<file path="config.mk">
export PLATFORM = ihp-sg13g2
export DESIGN_NAME = lsu_bus_bridge
export DESIGN_NICKNAME = d
export VERILOG_FILES = /design/src/rtl/core_types_pkg.sv /design/src/rtl/lsu_align.sv /design/src/rtl/lsu_bus_bridge.sv
export SDC_FILE = /design/constraint.sdc
export NUM_CORES = 1
export LEC_CHECK = 0
export ABC_AREA = 1
export BUFFER_PORTS_ARGS = -buffer_cell sg13g2_buf_2
export CORE_ASPECT_RATIO = 0.5
export CORE_UTILIZATION = 48
export CTS_BUF_LIST = sg13g2_buf_2
export DETAILED_ROUTE_END_ITERATION = 8
export PLACE_DENSITY_LB_ADDON = 0.08
export SETUP_SLACK_MARGIN = 0.05
export SYNTH_ARGS = -nofsm -noshare
export SYNTH_HDL_FRONTEND = slang
export SYNTH_SLANG_ARGS = --single-unit
</file>
<file path="constraint.sdc">
create_clock -name Clock -period 1.35 [get_ports Clock]
set_input_delay 0.3375 -clock Clock [delete_from_list [all_inputs] [get_ports Clock]]
set_output_delay 0.3375 -clock Clock [all_outputs]
set_load 0.02 [all_outputs]
</file>
<file path="src/rtl/core_types_pkg.sv">
`default_nettype none
// ============================================================================
//  Module      : core_types_pkg
//  Description : Shared types for the load/store unit: FSM state encoding,
//                RV32I load/store width codes and the registered bus request.
//  Revision    : 1.0 - initial release
// ============================================================================
package core_types_pkg;

    typedef enum logic [1:0] {
        IDLE = 2'd0,
        REQ  = 2'd1,
        WAIT = 2'd2,
        DONE = 2'd3
    } lsu_state_t;

    // func3 width/sign codes; bit 2 set means zero-extending load
    localparam logic [2:0] F3_B  = 3'b000;
    localparam logic [2:0] F3_H  = 3'b001;
    localparam logic [2:0] F3_W  = 3'b010;
    localparam logic [2:0] F3_BU = 3'b100;
    localparam logic [2:0] F3_HU = 3'b101;

    typedef struct packed {
        logic        req;
        logic        we;
        logic [3:0]  be;
        logic [31:0] addr;
        logic [31:0] wdata;
    } lsu_bus_req_t;

endpackage
`default_nettype wire

</file>
<file path="src/rtl/lsu_align.sv">
`default_nettype none
// ============================================================================
//  Module      : lsu_align
//  Description : Combinational byte-lane logic for the LSU: access legality
//                check, store byte enables / lane replication, and load lane
//                extraction with sign or zero extension.
//  Revision    : 1.0 - initial release
// ============================================================================
module lsu_align
    import core_types_pkg::*;
(
    input  logic        rmem,
    input  logic        wmem,
    input  logic [2:0]  func3,
    input  logic [1:0]  addr_lo,
    input  logic [31:0] wdata,
    input  logic [2:0]  ld_func3,
    input  logic [1:0]  ld_off,
    input  logic [31:0] rdata,
    output logic        error,
    output logic [3:0]  be,
    output logic [31:0] lane_wdata,
    output logic [31:0] load_data
);

    logic [7:0]  rd_byte;
    logic [15:0] rd_half;

    // Legality: conflicting request, unknown width, unsigned store, misalignment
    always_comb begin
        error = 1'b0;
        if (rmem && wmem) error = 1'b1;
        case (func3)
            F3_B, F3_BU: ;
            F3_H, F3_HU: if (addr_lo[0]) error = 1'b1;
            F3_W:        if (addr_lo != 2'b00) error = 1'b1;
            default:     error = 1'b1;
        endcase
        if (wmem && func3[2]) error = 1'b1;
    end

    // Store side: byte enables follow the offset, data is replicated on every lane
    always_comb begin
        case (func3[1:0])
            2'b00: begin
                be         = 4'b0001 << addr_lo;
                lane_wdata = {4{wdata[7:0]}};
            end
            2'b01: begin
                be         = 4'b0011 << addr_lo;
                lane_wdata = {2{wdata[15:0]}};
            end
            default: begin
                be         = 4'b1111;
                lane_wdata = wdata;
            end
        endcase
    end

    // Load side: pick the addressed lane using the offset captured at acceptance
    always_comb begin
        case (ld_off)
            2'd0:    rd_byte = rdata[7:0];
            2'd1:    rd_byte = rdata[15:8];
            2'd2:    rd_byte = rdata[23:16];
            default: rd_byte = rdata[31:24];
        endcase
        rd_half = ld_off[1] ? rdata[31:16] : rdata[15:0];
        case (ld_func3)
            F3_B:    load_data = {{24{rd_byte[7]}}, rd_byte};
            F3_BU:   load_data = {24'd0, rd_byte};
            F3_H:    load_data = {{16{rd_half[15]}}, rd_half};
            F3_HU:   load_data = {16'd0, rd_half};
            default: load_data = rdata;
        endcase
    end

endmodule
`default_nettype wire

</file>
<file path="src/rtl/lsu_bus_bridge.sv">
`default_nettype none
// ============================================================================
//  Module      : lsu_bus_bridge
//  Description : Load/store unit bridging the EXE/MEM stage to a req/gnt/
//                rvalid data-memory bus. Stalls the pipeline while a bus
//                transaction is outstanding and abandons it after a timeout.
//  Revision    : 1.0 - initial release
// ============================================================================
module lsu_bus_bridge
    import core_types_pkg::*;
#(
    parameter int TIMEOUT_CYCLES = 255
) (
    input  logic        Clock,
    input  logic        nReset,
    input  logic        Rmem,
    input  logic        Wmem,
    input  logic [2:0]  func3,
    input  logic [31:0] addr,
    input  logic [31:0] wdata,
    output logic [31:0] memOut,
    output logic        stall,
    output logic        access_err,
    output logic        bus_err,
    output logic        bus_req,
    output logic        bus_we,
    output logic [3:0]  bus_be,
    output logic [31:0] bus_addr,
    output logic [31:0] bus_wdata,
    input  logic        bus_gnt,
    input  logic        bus_rvalid,
    input  logic [31:0] bus_rdata
);

    localparam logic [15:0] TLIM = 16'(TIMEOUT_CYCLES - 1);

    lsu_state_t   state;
    lsu_bus_req_t bus_q;
    logic [15:0]  tcnt;
    logic [1:0]   ld_off;
    logic [2:0]   ld_func3;

    logic         access;
    logic         error;
    logic         timed_out;
    logic [3:0]   be_sel;
    logic [31:0]  lane_wdata;
    logic [31:0]  load_data;

    lsu_align u_align (
        .rmem       (Rmem),
        .wmem       (Wmem),
        .func3      (func3),
        .addr_lo    (addr[1:0]),
        .wdata      (wdata),
        .ld_func3   (ld_func3),
        .ld_off     (ld_off),
        .rdata      (bus_rdata),
        .error      (error),
        .be         (be_sel),
        .lane_wdata (lane_wdata),
        .load_data  (load_data)
    );

    assign access    = Rmem | Wmem;
    assign timed_out = (tcnt == TLIM);

    // Hold the pipeline from the accepting cycle until DONE; released while in reset
    assign stall = nReset & (((state == IDLE) & access & ~error)
                             | (state == REQ) | (state == WAIT));

    assign bus_req   = bus_q.req;
    assign bus_we    = bus_q.we;
    assign bus_be    = bus_q.be;
    assign bus_addr  = bus_q.addr;
    assign bus_wdata = bus_q.wdata;

    // Transaction FSM with registered bus request, load result and error pulses
    always_ff @(posedge Clock or negedge nReset) begin
        if (!nReset) begin
            state      <= IDLE;
            bus_q      <= '0;
            memOut     <= '0;
            access_err <= 1'b0;
            bus_err    <= 1'b0;
            tcnt       <= '0;
            ld_off     <= '0;
            ld_func3   <= '0;
        end else begin
            access_err <= 1'b0;
            bus_err    <= 1'b0;
            case (state)
                IDLE: begin
                    if (access) begin
                        if (error) begin
                            access_err <= 1'b1;
                        end else begin
                            bus_q.req   <= 1'b1;
                            bus_q.we    <= Wmem;
                            bus_q.be    <= be_sel;
                            bus_q.addr  <= {addr[31:2], 2'b00};
                            bus_q.wdata <= lane_wdata;
                            ld_off      <= addr[1:0];
                            ld_func3    <= func3;
                            tcnt        <= '0;
                            state       <= REQ;
                        end
                    end
                end
                REQ: begin
                    tcnt <= tcnt + 16'd1;
                    if (bus_gnt) begin
                        // a store completes on grant; a load waits for its data beat
                        bus_q.req <= 1'b0;
                        state     <= bus_q.we ? DONE : WAIT;
                    end else if (timed_out) begin
                        bus_q.req <= 1'b0;
                        bus_err   <= 1'b1;
                        if (!bus_q.we) memOut <= '0;
                        state     <= DONE;
                    end
                end
                WAIT: begin
                    tcnt <= tcnt + 16'd1;
                    if (bus_rvalid) begin
                        memOut <= load_data;
                        state  <= DONE;
                    end else if (timed_out) begin
                        memOut  <= '0;
                        bus_err <= 1'b1;
                        state   <= DONE;
                    end
                end
                DONE: state <= IDLE;
                default: state <= IDLE;
            endcase
        end
    end

endmodule
`default_nettype wire

</file>
; Yosys cells after proc, flatten, opt, wreduce, memory -nomap -nowiden
; Index checks and enable logic that the tools add are counted.
[totals]
reg_bits = 125
word_cells = 100
[op_classes]
addsub = 1
eq_ne = 21
n_shift = 2
muxes = 38
bitwise = 7
n_reduce_logical = 19
[ops]
columns = operator, n
row1 = $mux W32, 5
row2 = $mux W70, 2
row3 = $pmux W32 S2, 2
row4 = $pmux W32 S4, 1
row5 = $mux W16, 3
row6 = $pmux W16 S2, 1
row7 = $pmux W8 S3, 1
row8 = $add A16 B1 Y16 const B, 1
row9 = $eq A16 B8 Y1 const B, 1
row10 = $mux W1, 13
row11 = $eq A3 B3 Y1 const B, 4
row12 = $mux W2, 5
row13 = $ne A2 B2 Y1 const B, 5
row14 = $pmux W2 S4, 1
row15 = $pmux W4 S2, 1
row16 = $reduce_bool A2 Y1, 4
row17 = $eq A2 B1 Y1 const B, 3
row18 = $eq A2 B2 Y1 const B, 3
row19 = $eq A3 B1 Y1 const B, 2
row20 = $logic_not A2 Y1, 3
row21 = $logic_not A3 Y1, 2
row22 = $ne A3 B3 Y1 const B, 2
row23 = $reduce_and A3 Y1, 2
row24 = $reduce_or A2 Y1, 3
row25 = other kinds (12), 18

; Longest topological paths before layout
; Gate-level depths: netlist (run 1).
[depth]
ltp_word = 10
ltp_mapped = 11

; By module
; A second synthesis (run 1) with hierarchy kept.
[unflattened]
cells_unflattened = 696
area_unflattened_um2 = 11858.5
[by_module_without_submodules]
columns = mod, instances, cells_per_inst, area_per_inst_um2, seq_area_each_um2
row1 = lsu_bus_bridge, 1, 429, 9621.8, 6123.6
row2 = lsu_align, 1, 267, 2236.8, 0.0

; Worst setup path before layout (run 1)
; Ideal clock, no wire load.
[synth_timing]
kind = input to output
from = input func3[1]
to = output stall
t_arrival_ps = 1058
t_required_ps = 1013
slack_ps = -45
stages = 8
path_buffers = 1
path_cell_list = nor2_2 > buf_8 > nor2_2 > nor2_2 > nand3_1 > nand2_2 > nand2_2 > nor2b_1
[synth_between]
elab_chain_len = 9
word_cells_on_any_way = 14
cone_classes = eq/ne: 4 / mux: 2 / bitwise: 5 / reduce/logical: 3
[synth_rtl]
columns = item, line_no
row1 = start: declaration, lsu_bus_bridge.sv:18  ; input logic [2:0] func3,
row2 = "$eq A3 B1 Y1, or another cell as far along", lsu_align.sv:33  ; case (func3)
row3 = $reduce_or A2 Y1, lsu_align.sv:33
row4 = $pmux W1 S3 *, lsu_align.sv:33
row5 = $mux W1 *, lsu_align.sv:39  ; if (wmem && func3[2]) error = 1'b1;
row6 = $not A1 Y1 (no line) *, n/a
row7 = $and A1 B1 Y1 *, lsu_bus_bridge.sv:69  ; assign stall = nReset & (((state == IDLE) & access & ~error)
row8 = $or A1 B1 Y1 * (2 in a row), lsu_bus_bridge.sv:70  ; | (state == REQ) | (state == WAIT));
row9 = $and A1 B1 Y1 *, lsu_bus_bridge.sv:69
row10 = end: declaration, lsu_bus_bridge.sv:22  ; output logic stall,
; Mark *: on every way between the ends. The rest lies on a longest branch, timed or not.

; Worst setup path in the final report (run 1)
[layout_timing]
from = input Rmem
to = output stall
[layout_between]
elab_chain_len = 10
word_cells_on_any_way = 13
cone_classes = mux: 5 / bitwise: 7 / reduce/logical: 1
[layout_rtl]
columns = item, line_no
row1 = start: declaration, lsu_bus_bridge.sv:16  ; input logic Rmem,
row2 = $logic_and A1 B1 Y1, lsu_align.sv:32  ; if (rmem && wmem) error = 1'b1;
row3 = $mux W1, lsu_align.sv:32
row4 = "$mux W1, on equally long branches", "lsu_align.sv:36, lsu_align.sv:35"
row5 = $pmux W1 S3, lsu_align.sv:33
row6 = $mux W1, lsu_align.sv:39
row7 = $not A1 Y1 (no line), n/a
row8 = $and A1 B1 Y1 *, lsu_bus_bridge.sv:69
row9 = $or A1 B1 Y1 * (2 in a row), lsu_bus_bridge.sv:70
row10 = $and A1 B1 Y1 *, lsu_bus_bridge.sv:69
; Marks and branches as above.

==> out/metrics.csv, run 1 <==
metric;value;unit
htreeDepth;5;
fp.dieW;252;um
globalRouteOverflowTotal;0;
metal2Wirelength;14.5;mm
wl_per_cell;25.7;um
routed_via_density;5.49;
hold_end;bus_wdata[18];
initial_core_util;0.493;
crit_type;in2out;
violations;max-fanout violations;
crit_arrival;1010;ps
critPathBufInv;3;
slowest_stage;buf_2;
fin_skew;20.8;ps
drive_above_1_share;0.324;
cts_tree;built;
finalWeightedCongestion;0.555;
synth.top_cell.area_share;0.543;
cts_sinks;125;
setup_viol;0;
grt_usage;0.0961;
nets;1137;
end_kind;primary output;
area.growth.synth_to_final;29.1;%
tightest_slew;238;ps
first_iter_violations;318;
vias;5668;
seq_area_frac_synth;0.543;
fin_crit_sh;0.995;
ff2ff_setup_slack;140;ps
syn_area_per_cell;16.3;um^2
io_buffers;207;
numCtsBuffers;49;
hold_depth;3;
holdCritStartpoint;wdata[18];
p_leak;0.603;uW
placed_cells;971;
metal3_length;11.6;mm
synth-main-ff-cell;dfrbpq_1;
die-area;36100;um^2
antenna_found_initial;0;
cts-root-buf;buf_2;
metal4RoutedLength;465;um
grt_pass1_vias;5982;
cp_cell_sequence;buf_2, nor2_2, nor2b_2, nor2_2, nand3_1, buf_2, nand2_2, nand2_2, nor2b_2, buf_8;
num_rows;28;
status;finished with violations;
required;1010;ps
totalWireLength;26.6;mm
n_tap_cell;0;
slew_viol_final;0;
nFillCells;1232;
clock_latency;430;ps
r2r_cells;10;
startpoint_type;primary input;
min_path_type;in2reg;
syn-cell-area;11300;um^2
use_metal4;0.000125;
yosysWarningCount;1;
cp_max_fo;2;
synth_area_leaders;dfrbpq_1, nand2_1, mux2_1;
clk_pin_slew_worst_paths;60;ps
vdd_drop_max;46.8;mV
antenna_cells;0;
layoutNonFillerInstCount;1033;
grt_pass1_wl;40.1;mm
ys_ff_latch;125;
fanout_violations;1;
postRouteAntennaNets;0;
final_hold_viol_count;0;
drv_cap;0;
setup_tns;0;ps
reg2reg_from;tcnt[5];
drt_first_pass_iters;4;
top_usage_layer;Metal2;
synth_cell_types;30;
synthCells;691;
ioPinCount;210;
relSlewSlack;0.905;
worstReg2RegEnd;tcnt[13];
drc;0;
cp_slowest_stage_delay;100;ps
power.total;14200;uW
synthTopCellsByCount;nand2_1, dfrbpq_1, inv_1;
path_delay_family;simple AND/OR/NAND/NOR gates;
final_core_util;0.637;
grt_max_degree;17;
max_freq;744;MHz
metal2_usage;0.239;
finalCriticalPeriod;1340;ps
clock_path_buffers;3;
power_density;977;nW/um^2
rsz0062_at_grt;true;
core_area;22900;um^2
yosysMostFrequentCell;nand2_1;
place_hpwl;21.3;mm
die_h;143;um
grt_util_metal3;0.155;
yosys.area.top_type;dfrbpq_1;
==> cell families after synthesis <==
kind of cell    count (synthesis)  synth area share
mux                            48            0.0773
simple gates                  271             0.194
buf+inv                       123            0.0805
flops                         125             0.543
other cells                     1          0.000644
compound gates                123             0.105
==> tightest hold or removal path, delay by kind of cell <==
family          cells  cell delay (ps)
buf+inv             1               60
compound gates      1               50
simple gates        1               40
==> flip-flops by register name (all words and copies together), names as in the netlist <==
signal      count
access_err      1
bus_req         1
memOut         32
bus_we          1
bus_be          4
ld_func3        3
bus_err         1
ld_off          2
bus_wdata      32
state           2
bus_addr       30
tcnt           16
==> cell type report <==
type                    count  area (um^2)  share of cell area
clock inverters             3         16.3             0.00112
inverters                  89          490              0.0337
multi-input cells         442         4290               0.295
tie cells                   2         14.5            0.000998
clock buffers              49          445              0.0305
flip-flops and latches    125         6130               0.421
repair buffers            323         3170               0.218
==> what timing repair did <==
action                                  CTS  global route
hold buffers                              0             0
setup buffers                             4             7
gates resized for setup                  11            17
endpoints found under the setup margin    1            35
pin swaps                                 4             7
==> cells in the final DEF, fill, tap and decap left out, types with 4 or more instances in the layout <==
master    instances
nand2_1         142
a22oi_1          20
buf_4             7
a21oi_1          51
inv_1            89
buf_8            13
nor3_1           11
nand3_1          22
nand2b_1         20
o21ai_1          45
nor2_1           35
buf_16            4
buf_2           274
nor2b_2           4
nand2_2           9
nand4_1           4
nor2b_1           6
mux2_1           48
dfrbpq_1        122
buf_1            74
nor2_2           11
==> metal layers <==
layer,part of all wire,up-vias
Metal3,0.44,93
Metal5,0,-
Metal4,0.018,0
Metal1,-,3014
Metal2,0.55,2561
==> worst max path at each step <==
stage                         from           end  slack [ps]  cells after the start
after floorplan           func3[1]         stall          20                      8
after global placement    func3[0]  bus_addr[27]         -70                      9
after detailed placement  func3[0]  bus_addr[27]        -140                      9
after CTS                 func3[0]         stall         -20                     10
after global routing          Rmem         stall         -80                     10
final                         Rmem         stall           6                     10
==> through the flow <==
stage / cell area [um^2] / hold slack (ps) / worst slack, ps
after floorplan: 11300 / 275 / 15.6
after global placement: 13800 / 274 / -73.6
after detailed placement: 13800 / 278 / -138
after CTS: 14400 / 67.0 / -17.0
after global routing: 14600 / 23.8 / -84.0
final: 14600 / 87.0 / 6.34
==> report_power, final <==
group	internal [uW]	switching (uW)
logic	2070	2660
registers	7220	588
clock network	717	965
Power figures use the tool's default switching activity.
==> inputs of run 2 (changes only) <==
--- a/config.mk
+++ b/config.mk
@@ -5,14 +5,14 @@
 export SDC_FILE = /design/constraint.sdc
 export NUM_CORES = 1
 export LEC_CHECK = 0
-export ABC_AREA = 1
 export BUFFER_PORTS_ARGS = -buffer_cell sg13g2_buf_2
 export CORE_ASPECT_RATIO = 0.5
-export CORE_UTILIZATION = 48
+export CORE_UTILIZATION = 49
 export CTS_BUF_LIST = sg13g2_buf_2
 export DETAILED_ROUTE_END_ITERATION = 8
 export PLACE_DENSITY_LB_ADDON = 0.08
 export SETUP_SLACK_MARGIN = 0.05
 export SYNTH_ARGS = -nofsm -noshare
 export SYNTH_HDL_FRONTEND = slang
+export SYNTH_HIERARCHICAL = 1
 export SYNTH_SLANG_ARGS = --single-unit
==> out/metrics.csv, run 2 <==
metric;value;unit
mostFrequentLayoutCell;buf_2;
fp.dieW;258;um
cp_max_fo;2;
required;1010;ps
num_rows;29;
synth.top_cell.area_share;0.505;
ys_ff_latch;125;
final_cell_mix;buf_2, dfrbpq_1, mux2_1;
status;finished with violations;
vias;5868;
setup_viol;1;
power_density;933;nW/um^2
io_buffers;207;
yosys.area.top_type;dfrbpq_1;
n_tap_cell;0;
globalRouteOverflowTotal;0;
startpoint_type;primary input;
clk_pin_slew_worst_paths;50;ps
hold_buffers;0;
drt_first_pass_iters;4;
ioPinCount;210;
cts_sinks;125;
antenna_cells;0;
placed_area;14500;um^2
drv_cap;0;
violations;max-fanout violations, negative setup slack;
metal3_length;12.6;mm
cts-root-buf;buf_2;
synth_area_leaders;dfrbpq_1, mux2_1, o21ai_1;
synth_cell_types;39;
fin_crit_sh;1.03;
final_area;15200;um^2
syn_area_per_cell;18.7;um^2
grt_max_degree;17;
max_freq;721;MHz
drive_above_1_share;0.340;
wl_per_cell;29.0;um
rsz0062_at_grt;true;
relSlewSlack;0.899;
die-area;37700;um^2
antenna_found_initial;0;
routed_via_density;6.00;
grt_pass1_vias;6152;
initial_core_util;0.498;
final_hold_viol_count;0;
slew_viol_final;0;
fin_skew;29.0;ps
syn-cell-area;12100;um^2
die_h;146;um
top_layer;Metal4;
drc;0;
min_path_type;in2reg;
synth-main-ff-cell;dfrbpq_1;
clock_latency;430;ps
place_hpwl;22.4;mm
postRouteAntennaNets;0;
synthTopCellsByCount;dfrbpq_1, mux2_1, o21ai_1;
tightest_slew;254;ps
crit_arrival;1050;ps
yosysMostFrequentCell;dfrbpq_1;
yosysWarningCount;4;
power.total;14100;uW
setup_slack;-37.7;ps
metal2Wirelength;15.1;mm
p_leak;0.685;uW
synthCells;649;
seq_area_frac_synth;0.505;
clock_path_buffers;3;
finalWeightedCongestion;0.556;
nets;1082;
area.growth.synth_to_final;24.9;%
core_area;24400;um^2
finalCriticalPeriod;1390;ps
grt_pass1_wl;42.8;mm
numCtsBuffers;49;
vdd_drop_max;21.9;mV
first_iter_violations;410;
nFillCells;1242;
end_kind;primary output;
totalWireLength;28.4;mm
cts_tree;built;
grt_usage;0.0969;
htreeDepth;5;
metal4RoutedLength;735;um
crit_type;in2out;
fanout_violations;1;
run 2: layout make-up:
class / count / area (um^2) / share of cell area
tie cells: 2 / 14.5 / 0.000958
inverters: 17 / 94.3 / 0.00622
clock buffers: 49 / 445 / 0.0293
flip-flops and latches: 125 / 6140 / 0.405
clock inverters: 3 / 16.3 / 0.00108
repair buffers: 336 / 3300 / 0.218
multi-input cells: 446 / 5150 / 0.340
run 2: critical path, stage by stage:
cell and delay [ps]:
buf_16 50, buf_2 70, a21oi_2 50, o21ai_1 170, nor2_1 70, a22oi_1 130
nor2_2 80, buf_8 90
run 2: logic make-up (layout without fill, tap and decap cells):
logic type	count (synthesis)	after routing	synth area share
compound gates	158	158	0.128
buf+inv	77	405	0.0748
flops	125	125	0.505
mux	106	106	0.160
other cells	1	2	0.000598
simple gates	182	182	0.132
run 2: per-layer routing:
| metal | vias to the layer above | track usage |
|---|---|---|
| Metal4 | 0 | 0.00208 |
| Metal3 | 150 | 0.156 |
| Metal5 | - | 0 |
| Metal2 | 2658 | 0.237 |
| Metal1 | 3060 | - |
run 2: final timing paths:
path	from	end	slack, ps	depth (start not counted)
min in group asynchronous	nReset	bus_wdata[9]	180	1
max reg2reg	tcnt[4]	memOut[29]	140	6
min reg2reg	memOut[14]	memOut[14]	310	2
min	addr[26]	bus_addr[26]	110	2
max in group asynchronous	nReset	bus_wdata[21]	650	3
max	addr[0]	stall	-40	8
run 2: what timing repair did:
item,CTS,global route
setup endpoints to repair,2,31
gates resized for setup,8,14
pin swaps,6,4
setup buffers,6,3
run 2: per-stage QoR:
stage	cells	setup WS [ps]	utilization	TNS, ps	hold WS, ps
2_1_floorplan	650	31.3	-	0	284
3_3_place_gp	917	-181	0.595	-12830	294
3_5_place_dp	917	-205	0.595	-14480	299
4_1_cts	975	-41.6	0.619	-41.6	90.0
5_1_grt	978	-133	0.622	-133	52.7
6_report	978	-37.7	0.622	-37.7	110
run 2: where the power goes:
group          internal (uW)  switching (uW)  total, uW
registers               6670             574       7250
clock network            717             956       1670
logic                   2520            2700       5230
